`src/rtl/lcd_pkg.sv`:
```
// Shared constants and types for the HD44780 character writer.
// Command bytes, controller/bus-phase state encodings and small helpers.
package lcd_pkg;

    localparam logic [7:0] CMD_FUNC_SET = 8'h38;
    localparam logic [7:0] CMD_DISP_ON  = 8'h0C;
    localparam logic [7:0] CMD_CLEAR    = 8'h01;
    localparam logic [7:0] CMD_ENTRY    = 8'h06;
    localparam logic [7:0] ADDR_LINE1   = 8'h80;
    localparam logic [7:0] ADDR_LINE2   = 8'hC0;

    typedef enum logic [2:0] {
        ST_PWRON,
        ST_INIT,
        ST_IDLE,
        ST_ADDR,
        ST_BUS
    } lcd_state_t;

    typedef enum logic {
        REQ_CHAR,
        REQ_CLEAR
    } req_kind_t;

    typedef enum logic [1:0] {
        PH_IDLE,
        PH_SETUP,
        PH_PULSE,
        PH_WAIT
    } bus_phase_t;

    function automatic int max_int(input int a, input int b);
        return (a > b) ? a : b;
    endfunction

    // Power-on command list, issued in index order.
    function automatic logic [7:0] init_cmd(input logic [1:0] idx);
        logic [7:0] cmd;
        case (idx)
            2'd0:    cmd = CMD_FUNC_SET;
            2'd1:    cmd = CMD_DISP_ON;
            2'd2:    cmd = CMD_CLEAR;
            default: cmd = CMD_ENTRY;
        endcase
        return cmd;
    endfunction

endpackage

```
`src/rtl/lcd_bus_cycle.sv`:
```
// One HD44780 write cycle: setup with E low, E high pulse, then the
// post-write wait. RS/DATA are latched on start and held throughout.
module lcd_bus_cycle
    import lcd_pkg::*;
#(
    parameter int SETUP_CYC      = 4,
    parameter int E_PULSE_CYC    = 12,
    parameter int CMD_WAIT_CYC   = 2500,
    parameter int CLEAR_WAIT_CYC = 82000,
    parameter int TIMER_W        = 17
) (
    input  logic       clk,
    input  logic       rst,
    input  logic       start,
    input  logic       rs,
    input  logic [7:0] data,
    input  logic       long_wait,
    output logic       LCD_E,
    output logic       LCD_RS,
    output logic [7:0] LCD_DATA,
    output logic       done
);

    bus_phase_t         phase;
    logic [TIMER_W-1:0] timer;
    logic [TIMER_W-1:0] timer_inc;
    logic [TIMER_W-1:0] wait_last;
    logic               long_q;

    always_comb begin
        timer_inc = (timer == '1) ? timer : timer + TIMER_W'(1);
        wait_last = long_q ? TIMER_W'(CLEAR_WAIT_CYC - 1) : TIMER_W'(CMD_WAIT_CYC - 1);
    end

    always_ff @(posedge clk or posedge rst) begin
        if (rst) begin
            phase    <= PH_IDLE;
            timer    <= '0;
            long_q   <= 1'b0;
            LCD_E    <= 1'b0;
            LCD_RS   <= 1'b0;
            LCD_DATA <= 8'h00;
            done     <= 1'b0;
        end else begin
            done <= 1'b0;
            case (phase)
                PH_IDLE: begin
                    if (start) begin
                        LCD_RS   <= rs;
                        LCD_DATA <= data;
                        long_q   <= long_wait;
                        timer    <= '0;
                        phase    <= PH_SETUP;
                    end
                end
                PH_SETUP: begin
                    if (timer == TIMER_W'(SETUP_CYC - 1)) begin
                        LCD_E <= 1'b1;
                        timer <= '0;
                        phase <= PH_PULSE;
                    end else begin
                        timer <= timer_inc;
                    end
                end
                PH_PULSE: begin
                    if (timer == TIMER_W'(E_PULSE_CYC - 1)) begin
                        LCD_E <= 1'b0;
                        timer <= '0;
                        phase <= PH_WAIT;
                    end else begin
                        timer <= timer_inc;
                    end
                end
                PH_WAIT: begin
                    if (timer == wait_last) begin
                        done  <= 1'b1;
                        phase <= PH_IDLE;
                    end else begin
                        timer <= timer_inc;
                    end
                end
                default: phase <= PH_IDLE;
            endcase
        end
    end

endmodule

```
`src/rtl/lcd_char_writer.sv`:
```
// Keypad-to-LCD character writer: power-on init, one-entry request buffer,
// cursor tracking with line 1 -> line 2 -> line 1 wrapping.
module lcd_char_writer
    import lcd_pkg::*;
#(
    parameter int POWERON_CYC    = 750000,
    parameter int SETUP_CYC      = 4,
    parameter int E_PULSE_CYC    = 12,
    parameter int CMD_WAIT_CYC   = 2500,
    parameter int CLEAR_WAIT_CYC = 82000
) (
    input  logic       clk,
    input  logic       rst,
    input  logic [7:0] char_data,
    input  logic       char_valid,
    input  logic       clr_req,
    output logic       LCD_E,
    output logic       LCD_RS,
    output logic       LCD_RW,
    output logic [7:0] LCD_DATA,
    output logic       ready,
    output logic       ovf
);

    localparam int MAX_CYC = max_int(max_int(max_int(POWERON_CYC, SETUP_CYC),
                                             max_int(E_PULSE_CYC, CMD_WAIT_CYC)),
                                     CLEAR_WAIT_CYC);
    localparam int TIMER_W = $clog2(MAX_CYC + 1);

    lcd_state_t         state;
    logic [TIMER_W-1:0] timer;
    logic [1:0]         init_idx;
    logic               started;
    logic [4:0]         cursor;
    logic               wrapped;
    logic               cv_q;
    logic               hold_full;
    req_kind_t          hold_kind;
    logic [7:0]         hold_data;
    req_kind_t          cur_kind;
    logic [7:0]         char_q;
    logic               cur_rs;
    logic [7:0]         cur_data;

    logic req;
    logic accept;
    logic entry_busy;
    logic need_addr;
    logic bus_start;
    logic bus_done;
    logic long_wait;

    always_comb begin
        req        = char_valid & ~cv_q;
        accept     = (state == ST_IDLE) && hold_full;
        entry_busy = hold_full && !accept;
        need_addr  = (cursor == 5'd16) || ((cursor == 5'd0) && wrapped);
        bus_start  = ((state == ST_INIT) || (state == ST_ADDR) || (state == ST_BUS)) && !started;
        long_wait  = !cur_rs && (cur_data == CMD_CLEAR);
    end

    assign LCD_RW = 1'b0;

    lcd_bus_cycle #(
        .SETUP_CYC      (SETUP_CYC),
        .E_PULSE_CYC    (E_PULSE_CYC),
        .CMD_WAIT_CYC   (CMD_WAIT_CYC),
        .CLEAR_WAIT_CYC (CLEAR_WAIT_CYC),
        .TIMER_W        (TIMER_W)
    ) u_bus (
        .clk       (clk),
        .rst       (rst),
        .start     (bus_start),
        .rs        (cur_rs),
        .data      (cur_data),
        .long_wait (long_wait),
        .LCD_E     (LCD_E),
        .LCD_RS    (LCD_RS),
        .LCD_DATA  (LCD_DATA),
        .done      (bus_done)
    );

    // A CLEAR always claims the entry; anything it displaces is reported.
    always_ff @(posedge clk or posedge rst) begin
        if (rst) begin
            cv_q      <= 1'b0;
            hold_full <= 1'b0;
            hold_kind <= REQ_CHAR;
            hold_data <= 8'h00;
            ovf       <= 1'b0;
        end else begin
            cv_q <= char_valid;
            ovf  <= 1'b0;
            if (clr_req) begin
                hold_full <= 1'b1;
                hold_kind <= REQ_CLEAR;
                hold_data <= CMD_CLEAR;
                ovf       <= req | entry_busy;
            end else if (req) begin
                if (entry_busy) begin
                    ovf <= 1'b1;
                end else begin
                    hold_full <= 1'b1;
                    hold_kind <= REQ_CHAR;
                    hold_data <= char_data;
                end
            end else if (accept) begin
                hold_full <= 1'b0;
            end
        end
    end

    always_ff @(posedge clk or posedge rst) begin
        if (rst) begin
            state    <= ST_PWRON;
            timer    <= '0;
            init_idx <= 2'd0;
            started  <= 1'b0;
            cursor   <= 5'd0;
            wrapped  <= 1'b0;
            cur_kind <= REQ_CHAR;
            char_q   <= 8'h00;
            cur_rs   <= 1'b0;
            cur_data <= 8'h00;
            ready    <= 1'b0;
        end else begin
            if (bus_start) started <= 1'b1;
            case (state)
                ST_PWRON: begin
                    if (timer == TIMER_W'(POWERON_CYC - 1)) begin
                        state    <= ST_INIT;
                        init_idx <= 2'd0;
                        started  <= 1'b0;
                        cur_rs   <= 1'b0;
                        cur_data <= init_cmd(2'd0);
                    end else if (timer != '1) begin
                        timer <= timer + TIMER_W'(1);
                    end
                end
                ST_INIT: begin
                    if (bus_done) begin
                        if (init_idx == 2'd3) begin
                            state   <= ST_IDLE;
                            ready   <= 1'b1;
                            cursor  <= 5'd0;
                            wrapped <= 1'b0;
                        end else begin
                            init_idx <= init_idx + 2'd1;
                            cur_data <= init_cmd(init_idx + 2'd1);
                            started  <= 1'b0;
                        end
                    end
                end
                ST_IDLE: begin
                    if (hold_full) begin
                        ready    <= 1'b0;
                        started  <= 1'b0;
                        cur_kind <= hold_kind;
                        char_q   <= hold_data;
                        if (hold_kind == REQ_CLEAR) begin
                            cur_rs   <= 1'b0;
                            cur_data <= CMD_CLEAR;
                            state    <= ST_BUS;
                        end else if (need_addr) begin
                            cur_rs   <= 1'b0;
                            cur_data <= cursor[4] ? ADDR_LINE2 : ADDR_LINE1;
                            state    <= ST_ADDR;
                        end else begin
                            cur_rs   <= 1'b1;
                            cur_data <= hold_data;
                            state    <= ST_BUS;
                        end
                    end
                end
                ST_ADDR: begin
                    if (bus_done) begin
                        started  <= 1'b0;
                        cur_rs   <= 1'b1;
                        cur_data <= char_q;
                        state    <= ST_BUS;
                        if (cursor == 5'd0) wrapped <= 1'b0;
                    end
                end
                ST_BUS: begin
                    if (bus_done) begin
                        state <= ST_IDLE;
                        ready <= 1'b1;
                        if (cur_kind == REQ_CLEAR) begin
                            cursor  <= 5'd0;
                            wrapped <= 1'b0;
                        end else begin
                            cursor <= cursor + 5'd1;
                            if (cursor == 5'd31) wrapped <= 1'b1;
                        end
                    end
                end
                default: state <= ST_PWRON;
            endcase
        end
    end

endmodule

```
`config.mk`:
```
export PLATFORM = ihp-sg13g2
export DESIGN_NAME = lcd_char_writer
export DESIGN_NICKNAME = d
export VERILOG_FILES = /design/src/rtl/lcd_pkg.sv /design/src/rtl/lcd_bus_cycle.sv /design/src/rtl/lcd_char_writer.sv
export SDC_FILE = /design/constraint.sdc
export NUM_CORES = 1
export LEC_CHECK = 0
export BUFFER_PORTS_ARGS = -buffer_cell sg13g2_buf_2
export CAP_MARGIN = 20
export CORE_UTILIZATION = 40
export DETAILED_ROUTE_END_ITERATION = 10
export GPL_TIMING_DRIVEN = 0
export PLACE_DENSITY = 0.62
export SLEW_MARGIN = 20
export SYNTH_ARGS = -nofsm -noshare
export SYNTH_HDL_FRONTEND = slang
export SYNTH_SLANG_ARGS = --single-unit
```
`constraint.sdc`:
```
create_clock -name clk -period 2.15 [get_ports clk]
set_input_delay 0.1075 -clock clk [delete_from_list [all_inputs] [get_ports clk]]
set_output_delay 0.1075 -clock clk [all_outputs]
set_load 0.005 [all_outputs]
```
# Yosys cells after proc, flatten, opt, wreduce, memory -nomap -nowiden
# Index checks and enable logic that the tools add are counted.
dict set report totals {
  reg_bits 97
  out_inout_bits 13
}
dict set report classes {
  n_addsub 4
  eq_ne 35
  mux 83
  bitwise 4
  reduce_logical 39
}
# operator n
set op_table {}
lappend op_table {{20-bit two-way mux} 5}
lappend op_table {{8-bit two-way mux} 10}
lappend op_table {{20-bit case mux with 4 select lines} 1}
lappend op_table {{20-bit by 1-bit adder with 20-bit output (second input constant)} 2}
lappend op_table {{20-bit == test (second input constant)} 2}
lappend op_table {{1-bit two-way mux} 35}
lappend op_table {{8-bit case mux with 4 select lines} 1}
lappend op_table {{3-bit two-way mux} 8}
lappend op_table {{20-bit by 2-bit == test with 1-bit output (second input constant)} 1}
lappend op_table {{20-bit == test} 1}
lappend op_table {{20-bit by 4-bit == test with 1-bit output (second input constant)} 1}
lappend op_table {{5-bit two-way mux} 4}
lappend op_table {{20-bit != test (second input constant)} 1}
lappend op_table {{6-bit case mux with 3 select lines} 1}
lappend op_table {{17-bit two-way mux} 1}
lappend op_table {{2-bit by 1-bit != test with 1-bit output (second input constant)} 8}
lappend op_table {{4-bit AND reduction} 4}
lappend op_table {{3-bit case mux with 5 select lines} 1}
lappend op_table {{2-bit two-way mux} 7}
lappend op_table {{2-bit != test (second input constant)} 6}
lappend op_table {{6-bit AND reduction} 2}
lappend op_table {{3-bit nonzero test} 4}
lappend op_table {{5-bit == test (second input constant)} 2}
lappend op_table {{5-bit case mux with 2 select lines} 1}
lappend op_table {{31 further kinds} 56}

# Logic depth before layout (Yosys ltp)
# Gate-level depths: netlist (run 1).
dict set report depth {
  depth_word 8
  mapped_depth 10
  mapped_depth_nobuf 6
}

# Modules after synthesis
# Synthesis (run 1) repeated with hierarchy kept, for this count alone.
dict set report unflattened {
  hier_cells 564
  area_unflattened_um2 9360.1
}
# mod instances cells_each area_per_inst_um2 seq_area_each_um2
set modules_own_cells {}
lappend modules_own_cells {lcd_char_writer 1 345 5990.8 3086.3}
lappend modules_own_cells {lcd_bus_cycle 1 219 3369.2 1665.6}

# Least setup slack after synthesis (run 1)
# Ideal clock, no wire load.
dict set report synth_path {
  kind {register to register}
  from {reg u_bus.timer[2]}
  to {reg u_bus.timer[19]}
  setup_ns 0.123
  t_arrival_ns 1.193
  required_ns 2.027
  setup_slack_ns 0.834
  path_stages_with_launch 9
  path_cell_list {dfrbpq_1 > buf_8 > nand4_1 > buf_4 > nor4_2 > nand4_1 > or2_1 > o21ai_1 > nor2b_1}
}
dict set report synth_between {
  elab_chain_cells 4
  elab_cells_between_ends 12
  cone_classes {add/sub: 1; eq/ne: 5; mux: 5; reduce/logical: 1}
}
# element line_no
set synth_rtl {}
lappend synth_rtl {{from (decl)} lcd_bus_cycle.sv:25} ;# logic [TIMER_W-1:0] timer;
lappend synth_rtl {{from (signal assigned)} lcd_bus_cycle.sv:62} ;# timer <= timer_inc;
lappend synth_rtl {{from (signal assigned)} lcd_bus_cycle.sv:71} ;# timer <= timer_inc;
lappend synth_rtl {{from (signal assigned)} lcd_bus_cycle.sv:79} ;# timer <= timer_inc;
lappend synth_rtl {{20-bit by 1-bit adder with 20-bit output or 20-bit == test (tied branches)} lcd_bus_cycle.sv:31} ;# timer_inc = (timer == '1) ? timer : timer + TIMER_W'(1);
lappend synth_rtl {{20-bit two-way mux} lcd_bus_cycle.sv:31}
lappend synth_rtl {{20-bit two-way mux, on equally long branches} {lcd_bus_cycle.sv:75, lcd_bus_cycle.sv:57, lcd_bus_cycle.sv:66}}
lappend synth_rtl {{20-bit case mux with 4 select lines} lcd_bus_cycle.sv:46} ;# case (phase)
# Parallel ways exist; a longest one is shown, timed or not. The select of a mux whose other input is x is not followed.
# A chain may end at the register's enable or synchronous reset.

# Worst setup path in the final report (run 1)
dict set report layout_path {
  from {reg u_bus.timer[4]}
  to {reg u_bus.timer[8]}
}
# Same word-level chain as after synthesis.

==> flow_summary.toml, run 1 <==
[floorplan]
io_pins = 25
core_area_um2 = 22400
initial_core_util = 0.414
dieWidth_um = 187
die_h_um = 187
die-area_um2 = 35000
rows = 39
taps = 0

[synth]
synth_most_common_cell = "dfrbpq_1"
synthTopCellsByCount = "dfrbpq_1, nand2_1, o21ai_1, inv_1, a21oi_1"
ys_ff_latch = 97
synth_area_um2 = 9250
seq_area_frac_synth = 0.514
syn_area_per_cell_um2 = 16.5
synth_flop_cell = "dfrbpq_1"
yosysTopAreaCell = "dfrbpq_1"
syn-num-nets = 571
synth_top_area_frac = 0.514
synth_cell_types = 34
syn_inst = 559
yosysWarningCount = 1
synthTopCellsByArea = "dfrbpq_1, mux2_1, o21ai_1"

[power]
p_leak_uw = 0.789
total_power_uw = 4170
power.density_nw_per_um2 = 391
ir_worst_vdd_mv = 6.19

[global_routing]
grt_pass1_wl_um = 26400
gr-total-overflow = 0
track_usage = 0.0642
antenna_found_initial = 0
grt_max_degree = 17
grt_pass1_vias = 4351

[clocking]
clk_pin_slew_ns = 0.03
cts_setup_buffers = 0
numCtsBuffers = 17
htree_levels = 4
cts.path.max_buffers = 2
clkSinkCount = 97
insertion_delay_ns = 0.30
cts_tree = "built"
cts_root_buffer = "buf_8"

[cells_and_area]
final_util = 0.477
area_delta_synth_final_pct = 15.3
fillCellCount = 1316
drive_above_1_share = 0.0947
diodes = 0
nets = 654

[run]
maxCapViolCount = 0

[critical_path]
worst-setup-path-type = "flip-flop to flip-flop"
crit_arrival_ns = 1.85
cp_slowest_cell = "nor3_1"
critPathMaxStageDelay_ns = 0.22
cp-end-kind = "flip-flop"
timing.critical_path.mode_cell = "buf_2"
critPathRequiredTime_ns = 2.32
path_max_fanout = 8
start_kind = "flip-flop"
critPathTopFamily = "simple AND/OR/NAND/NOR gates"
timing.rr.start = "u_bus.timer[4]"
crit_start = "u_bus.timer[4]"
path_buf_inv = 3
crit_chain = "nor4_1 -> nand2_1 -> nor3_1 -> a21o_1 -> buf_2 -> buf_2 -> buf_1 -> a21oi_1 -> o21ai_1"

[timing]
skew_ns = 0.00956
report.final.setup_viol = 0
period_minus_slack_ns = 1.68
min_period_over_period = 0.780
rsz0062_at_grt = "false"
fmax_ghz = 0.596
hold_viol = 0
slew_headroom = 0.870
worst_slew_pin_slew_ns = 0.327
report.final.slew_viol_count = 0
drv_fanout = 1

[detailed_routing]
drtIter0Drc = 248
vias_per_cell = 6.43
wl_per_cell_um = 24.3
remaining_drc_errors = 0
firstDrtPassIters = 4
ant_nets = 0
drt_wl_total_um = 15900
vias = 4213

[place]
gp_congestion = 0.469
port_buffers = 23
hpwl_um = 12100

[worst_hold_path]
hp-start = "char_data[0]"
hold_path_class = "primary input to flip-flop"

[status]
violations = "fanout limit"
status = "finished, violations left"
==> per-stage QoR <==
| stage | instances | hold slack [ns] | instance area, um2 | setup slack (ns) | TNS [ns] |
|---|---|---|---|---|---|
| after floorplan | 559 | 0.140 | 9250 | 0.163 | 0 |
| after global placement | 582 | 0.206 | 9460 | -0.505 | -47.40 |
| after detailed placement | 614 | 0.208 | 9690 | 0.489 | 0 |
| after CTS | 655 | 0.0475 | 10700 | 0.485 | 0 |
| after global routing | 655 | 0.0520 | 10700 | 0.283 | 0 |
| final | 655 | 0.0714 | 10700 | 0.473 | 0 |
==> cells in the final DEF, fill, tap and decap left out, types with 8 or more instances in the layout <==
cell | Yosys | layout
nor3_1 | 17 | 17
inv_1 | 38 | 53
buf_1 | 16 | 48
xnor2_1 | 13 | 13
nor2b_1 | 8 | 8
nand3_1 | 29 | 29
and2_1 | 12 | 12
nor4_1 | 9 | 9
a21oi_1 | 33 | 33
buf_16 | 0 | 16
dfrbpq_1 | 97 | 97
o21ai_1 | 62 | 62
nor2_1 | 19 | 19
a22oi_1 | 13 | 13
dlygate4sd3_1 | 0 | 9
mux2_1 | 31 | 31
buf_2 | 12 | 35
nand2_1 | 70 | 70
a21o_1 | 10 | 10
nand2b_1 | 11 | 11
nand4_1 | 19 | 19
or2_1 | 11 | 11
==> logic make-up after synthesis <==
family / Yosys count / synth area share
compound gates: 119 / 0.124
simple gates: 223 / 0.217
flops: 97 / 0.514
other cells: 1 / 0.000785
buf+inv: 72 / 0.0583
mux: 31 / 0.0608
xor+xnor: 16 / 0.0251
==> worst min-delay path: stages <==
cell and delay, ns:
buf_2 0.05, mux2_1 0.09, or2_1 0.06
==> sequential cells by signal (all words and copies together) (netlist names), 2 cells and up <==
register	count
char_q	8
u_bus.phase	2
cursor	5
cur_data	8
hold_data	8
u_bus.timer	20
state	3
u_bus.LCD_DATA	8
init_idx	2
timer	20
==> path summary, 6_finish.rpt <==
path / cells past startpoint / slack (ns) / endpoint
max: 9 / 0.47 / u_bus.timer[8]
max in group asynchronous: 5 / 1.37 / hold_kind
max reg2reg: 9 / 0.47 / u_bus.timer[8]
min: 3 / 0.07 / hold_data[0]
min reg2reg: 1 / 0.29 / timer[3]
min in group asynchronous: 3 / 0.27 / timer[9]
==> cell type report <==
class	count	area [um2]	area share
buffer	33	325	0.0304
clock buffer	17	749	0.0702
clock inverter	15	81.6	0.00765
inverter	39	214	0.0201
multi-input combinational	389	3950	0.370
sequential	97	4750	0.445
tie	1	7.26	0.000680
timing repair buffer	64	588	0.0551
==> power breakdown <==
part           internal, uW  switching (uW)
Clock                  1130             553
Sequential             2430           0.348
Combinational          20.4            31.7
Total                  3580             585
==> routing by layer <==
| layer | global-route usage | wire length (um) | vias to the layer above |
|---|---|---|---|
| Metal4 | 0.000898 | 693 | 0 |
| Metal1 | - | - | 2190 |
| Metal2 | 0.160 | 8230 | 1896 |
| Metal3 | 0.102 | 6980 | 127 |
| Metal5 | 0 | 0 | - |
==> timing repair <==
action | in CTS | in global routing
resized for setup | 0 | 0
endpoints found under the setup margin | 0 | 0
hold endpoints to repair | 9 | 0
hold buffers | 9 | 0
(Power assumes the default switching activity.)
==> run 2: changes to the inputs <==
- PLACE_DENSITY: 0.62 -> 0.65
- clock period: 2.15 -> 1.5 ns (I/O delays scaled with it)
==> run 2 against run 1 <==
The flow still finishes with violations (fanout limit). Clock power is 44% higher. Routed wire length rose by 4.5%. Sequential cell count stayed put. Worst setup slack lost 0.42 ns. Die area stayed put. Global-route usage rose by 0.077 points. Hold slack improved by 0.17 ns. Final area grew 4.2%. Largest cell class unchanged. Highest routed layer unchanged.
==> flow_summary.toml, run 2 (synthesized netlist as in run 1, its figures left out) <==
[power]
ir_worst_vdd_mv = 9.94
total_power_uw = 5990
switching_share = 0.142
p_leak_uw = 0.776
intPower_uw = 5140
p_switching_uw = 849
comb_power_share = 0.013
p_clk_frac = 0.406
p_seq_frac = 0.581
power.density_nw_per_um2 = 539

[detailed_routing]
metal4WireLength_um = 795
drt_wl_total_um = 16600
drtIter0Drc = 288
vias = 4328
remaining_drc_errors = 0
ant_nets = 0
vias_per_cell = 6.31
firstDrtPassIters = 6
wl_per_cell_um = 24.2
wl_metal2_um = 8830
dr_wl_metal3_um = 7000

[timing]
fmax_ghz = 0.693
whs_ns = 0.245
hold_viol = 0
report.final.setup_viol = 0
slew_headroom = 0.864
report.final.slew_viol_count = 0
worst_slew_pin_slew_ns = 0.341
drv_fanout = 1
skew_ns = 0.00803
rsz0062_at_grt = "true"
period_minus_slack_ns = 1.44
min_period_over_period = 0.962

[worst_hold_path]
hold_path_class = "primary input to flip-flop"
hp-start = "char_valid"

[run]
maxCapViolCount = 0

[cells_and_area]
finalInstanceArea_um2 = 11100
area_delta_synth_final_pct = 20.2
fin_cells = 686
final_cell_mix = "dfrbpq_1, buf_1, nand2_1"
final_util = 0.497
nets = 685
top_regs = "timer x20, u_bus.timer x20"
final_common_cell = "dfrbpq_1"
diodes = 0
drive_above_1_share = 0.149

[critical_path]
start_kind = "flip-flop"
worst-setup-path-type = "flip-flop to flip-flop"
timing.rr.start = "u_bus.timer[2]"
critPathRequiredTime_ns = 1.68
crit_arrival_ns = 1.62
r2r_slack_ns = 0.06
crit_start = "u_bus.timer[2]"
path_max_fanout = 7
cp-end-kind = "flip-flop"

[clocking]
cts.path.max_buffers = 2
clk_pin_slew_ns = 0.03
cts_root_buffer = "buf_8"
numCtsBuffers = 17
htree_levels = 4
cts_tree = "built"
insertion_delay_ns = 0.30
clkSinkCount = 97

[floorplan]
die-area_um2 = 35000
initial_core_util = 0.414
taps = 0
io_pins = 25
rows = 39
core_area_um2 = 22400
dieWidth_um = 187
die_h_um = 187

[global_routing]
track_usage = 0.0650
gr-total-overflow = 0
grt_pass1_wl_um = 26500
grt_pass1_vias = 4303
antenna_found_initial = 0
grt_max_degree = 17

[place]
hpwl_um = 12000
gp_congestion = 0.478
port_buffers = 23
dp_cells = 615
placed_cell_area_um2 = 9700

[status]
violations = "fanout limit"
status = "finished, violations left"
[run 2: cell count changes in the layout (fill, tap and decap cells not counted), sizes merged]
cell / change
buf: +30
dlygate4sd3: +1
[run 2: stage by stage]
step                setup WS [ns]  setup TNS [ns]
finish                     0.0572               0
global route              -0.0205          -0.144
CTS                       0.00435               0
detailed placement         -0.153           -3.07
global placement          -0.0215          -0.887
floorplan                   0.184               0
[run 2: worst max-delay path, stage by stage, from the launching register on]
cell and delay, ns:
dfrbpq_2 0.19, buf_8 0.08, nand4_1 0.10, buf_4 0.11, nor4_2 0.17, buf_2 0.14
buf_1 0.09, inv_2 0.05, nor4_2 0.10, buf_1 0.14, o21ai_1 0.09, nand2_1 0.05
[run 2: worst paths after layout]
check                      cells past startpoint           endpoint
min                                            2               cv_q
max                                           11     u_bus.timer[7]
max in group asynchronous                      6       hold_data[1]
min in group asynchronous                      4  u_bus.LCD_DATA[4]
min reg2reg                                    1          timer[14]
max reg2reg                                   11     u_bus.timer[7]
[run 2: final cells by class]
class                      count  area (um2)
buffer                        32         323
clock buffer                  17         749
clock inverter                15        81.6
fill                        1251       11200
inverter                      39         216
multi-input combinational    389        4070
sequential                    97        4770
tie                            1        7.26
timing repair buffer          96         900
[run 2: repair_timing]
item	in CTS	in global routing
pin swaps	6	26
setup buffers	4	26
gates cloned	0	0
hold buffers	9	1
hold endpoints to repair	9	1
gates resized for setup	10	35
endpoints found under the setup margin	30	47
[run 2: power groups by stage]
stage	clock [uW]	combinational (uW)	sequential [uW]
final	2430	76.0	3480
after global routing	2570	84.9	3480
after CTS	2470	75.9	3480
after detailed placement	0	61.3	3510
after global placement	0	48.2	3510
after floorplan	0	28.6	3510
[run 2: per-layer routing]
metal,share of wire,vias up,track usage
Metal5,0,-,0
Metal4,0.048,0,0.000770
Metal3,0.42,121,0.100
Metal2,0.53,1955,0.166
Metal1,-,2252,-
==> run 3: changes to the inputs <==
- clock period: 1.5 -> 1.3 ns (I/O delays scaled with it)
==> run 3 against run 2 <==
Sequential cell count is the same. Sequential share of layout area fell by 3.1 points. Register-to-register slack got worse by 0.20 ns. Clock power increased by 16%. Sequential power is 16% higher. The run ends with fanout limit, setup timing unresolved. Largest power group unchanged. Combinational power increased by 16%.
==> flow_summary.toml, run 3 (synthesized netlist as in run 1, its figures left out) <==
[detailed_routing]
dr_wl_metal3_um = 7650
top_layer = "Metal5"
drtIter0Drc = 205
ant_nets = 0
wl_per_cell_um = 24.7
metal4WireLength_um = 1410
vias = 4870
wl_metal2_um = 9790
firstDrtPassIters = 4
remaining_drc_errors = 0
drt_wl_total_um = 18800
vias_per_cell = 6.37

[cells_and_area]
area_delta_synth_final_pct = 30.4
fin_cells = 764
final_cell_mix = "buf_1, dfrbpq_1, nand2_1"
nets = 763
top_regs = "timer x20, u_bus.timer x20"
diodes = 0
drive_above_1_share = 0.195
final_common_cell = "buf_1"

[timing]
worst_slew_pin_slew_ns = 0.251
skew_ns = 0.00986
finalWorstSetupSlack_ns = -0.141
period_minus_slack_ns = 1.44
drv_fanout = 1
slew_headroom = 0.900
rsz0062_at_grt = "true"
fmax_ghz = 0.694
report.final.setup_viol = 29
fin_setup_tns_ns = -1.72
min_period_over_period = 1.11
hold_viol = 0
whs_ns = 0.0254
report.final.slew_viol_count = 0

[floorplan]
die-area_um2 = 35000
rows = 39
initial_core_util = 0.414
dieWidth_um = 187
die_h_um = 187
io_pins = 25
taps = 0
core_area_um2 = 22400

[global_routing]
gr-total-overflow = 0
track_usage = 0.0703
grt_max_degree = 17
antenna_found_initial = 0
grt_pass1_vias = 4686
grt_pass1_wl_um = 29000

[worst_hold_path]
hold_path_class = "primary input to flip-flop"
whs_endpoint = "hold_data[0]"
whs_path_depth = 3
hp-start = "char_data[0]"

[critical_path]
cp_slowest_cell = "dfrbpq_2"
timing.rr.start = "u_bus.timer[7]"
crit_arrival_ns = 1.60
critPathRequiredTime_ns = 1.46
worst-setup-path-type = "flip-flop to flip-flop"
r2r_end = "u_bus.timer[16]"
critPathMaxStageDelay_ns = 0.19
reg2reg_depth = 10
cp-end-kind = "flip-flop"
path_buf_inv = 4
critPathTopFamily = "simple AND/OR/NAND/NOR gates"
r2r_slack_ns = -0.14
path_max_fanout = 6
crit_chain = "buf_8 -> nand4_1 -> nor4_2 -> buf_2 -> buf_1 -> buf_1 -> nand3_1 -> o21ai_1 -> nand2_1 -> o21ai_1"
start_kind = "flip-flop"

[place]
port_buffers = 23
gp_congestion = 0.474
pre_cts_ws_ns = -0.392
dp_cells = 614
hpwl_um = 11900

[clocking]
cts.path.max_buffers = 2
cts_tree = "built"
cts_root_buffer = "buf_8"
clk_pin_slew_ns = 0.03
insertion_delay_ns = 0.30
clkSinkCount = 97
numCtsBuffers = 17
htree_levels = 4

[status]
violations = "fanout limit, setup timing"
status = "finished, violations left"

[power]
p_leak_uw = 0.740
power.density_nw_per_um2 = 573
ir_worst_vdd_mv = 39.0

[run]
maxCapViolCount = 0
[run 3: metrics by stage]
step,area [um2],power (uW),util
global route,12100,7080,0.539
detailed placement,9690,4120,0.433
finish,12100,6910,0.539
CTS,11600,6950,0.517
floorplan,9250,4090,-
global placement,9460,4110,0.423
[run 3: worst max path at each step]
stage | startpoint | end | cells after the start
final | u_bus.timer[7] | u_bus.timer[16] | 10
after global routing | u_bus.timer[7] | u_bus.timer[16] | 10
after CTS | u_bus.timer[2] | u_bus.timer[19] | 9
after detailed placement | timer[12] | cur_data[1] | 9
after global placement | rst | u_bus.LCD_DATA[2] | 2
after floorplan | u_bus.timer[2] | u_bus.timer[19] | 8
[run 3: metal layers]
| metal | GRT usage | vias to the layer above |
|---|---|---|
| Metal5 | 0 | - |
| Metal4 | 0.00424 | 4 |
| Metal3 | 0.105 | 235 |
| Metal2 | 0.180 | 2212 |
| Metal1 | - | 2419 |
[run 3: cell type report]
cell class              instances  area (um2)
flip-flops and latches         97        4800
fillers                      1167       10300
clock inverters                15        81.6
tie cells                       1        7.26
clock buffers                  17         749
multi-input cells             389        4150
plain buffers                  26         337
repair buffers                180        1700
inverters                      39         229
[run 3: power by group]
part | switching, uW | total [uW] | internal [uW]
clock | 930 | 2810 | 1880
combinational | 54.0 | 87.9 | 33.9
sequential | 0.521 | 4020 | 4020
[run 3: tightest hold or removal path, delay by kind of cell]
family                 cells  cell delay, ns
and+or+nand+nor            1            0.06
muxes                      1            0.08
buffers and inverters      1            0.05
[run 3: timing repair]
item | in CTS | in global routing
pin swaps | 39 | 46
resized for setup | 65 | 48
hold buffers | 9 | 0
endpoints found under the setup margin | 67 | 68
endpoints found under the hold margin | 9 | 0
setup buffers | 79 | 45
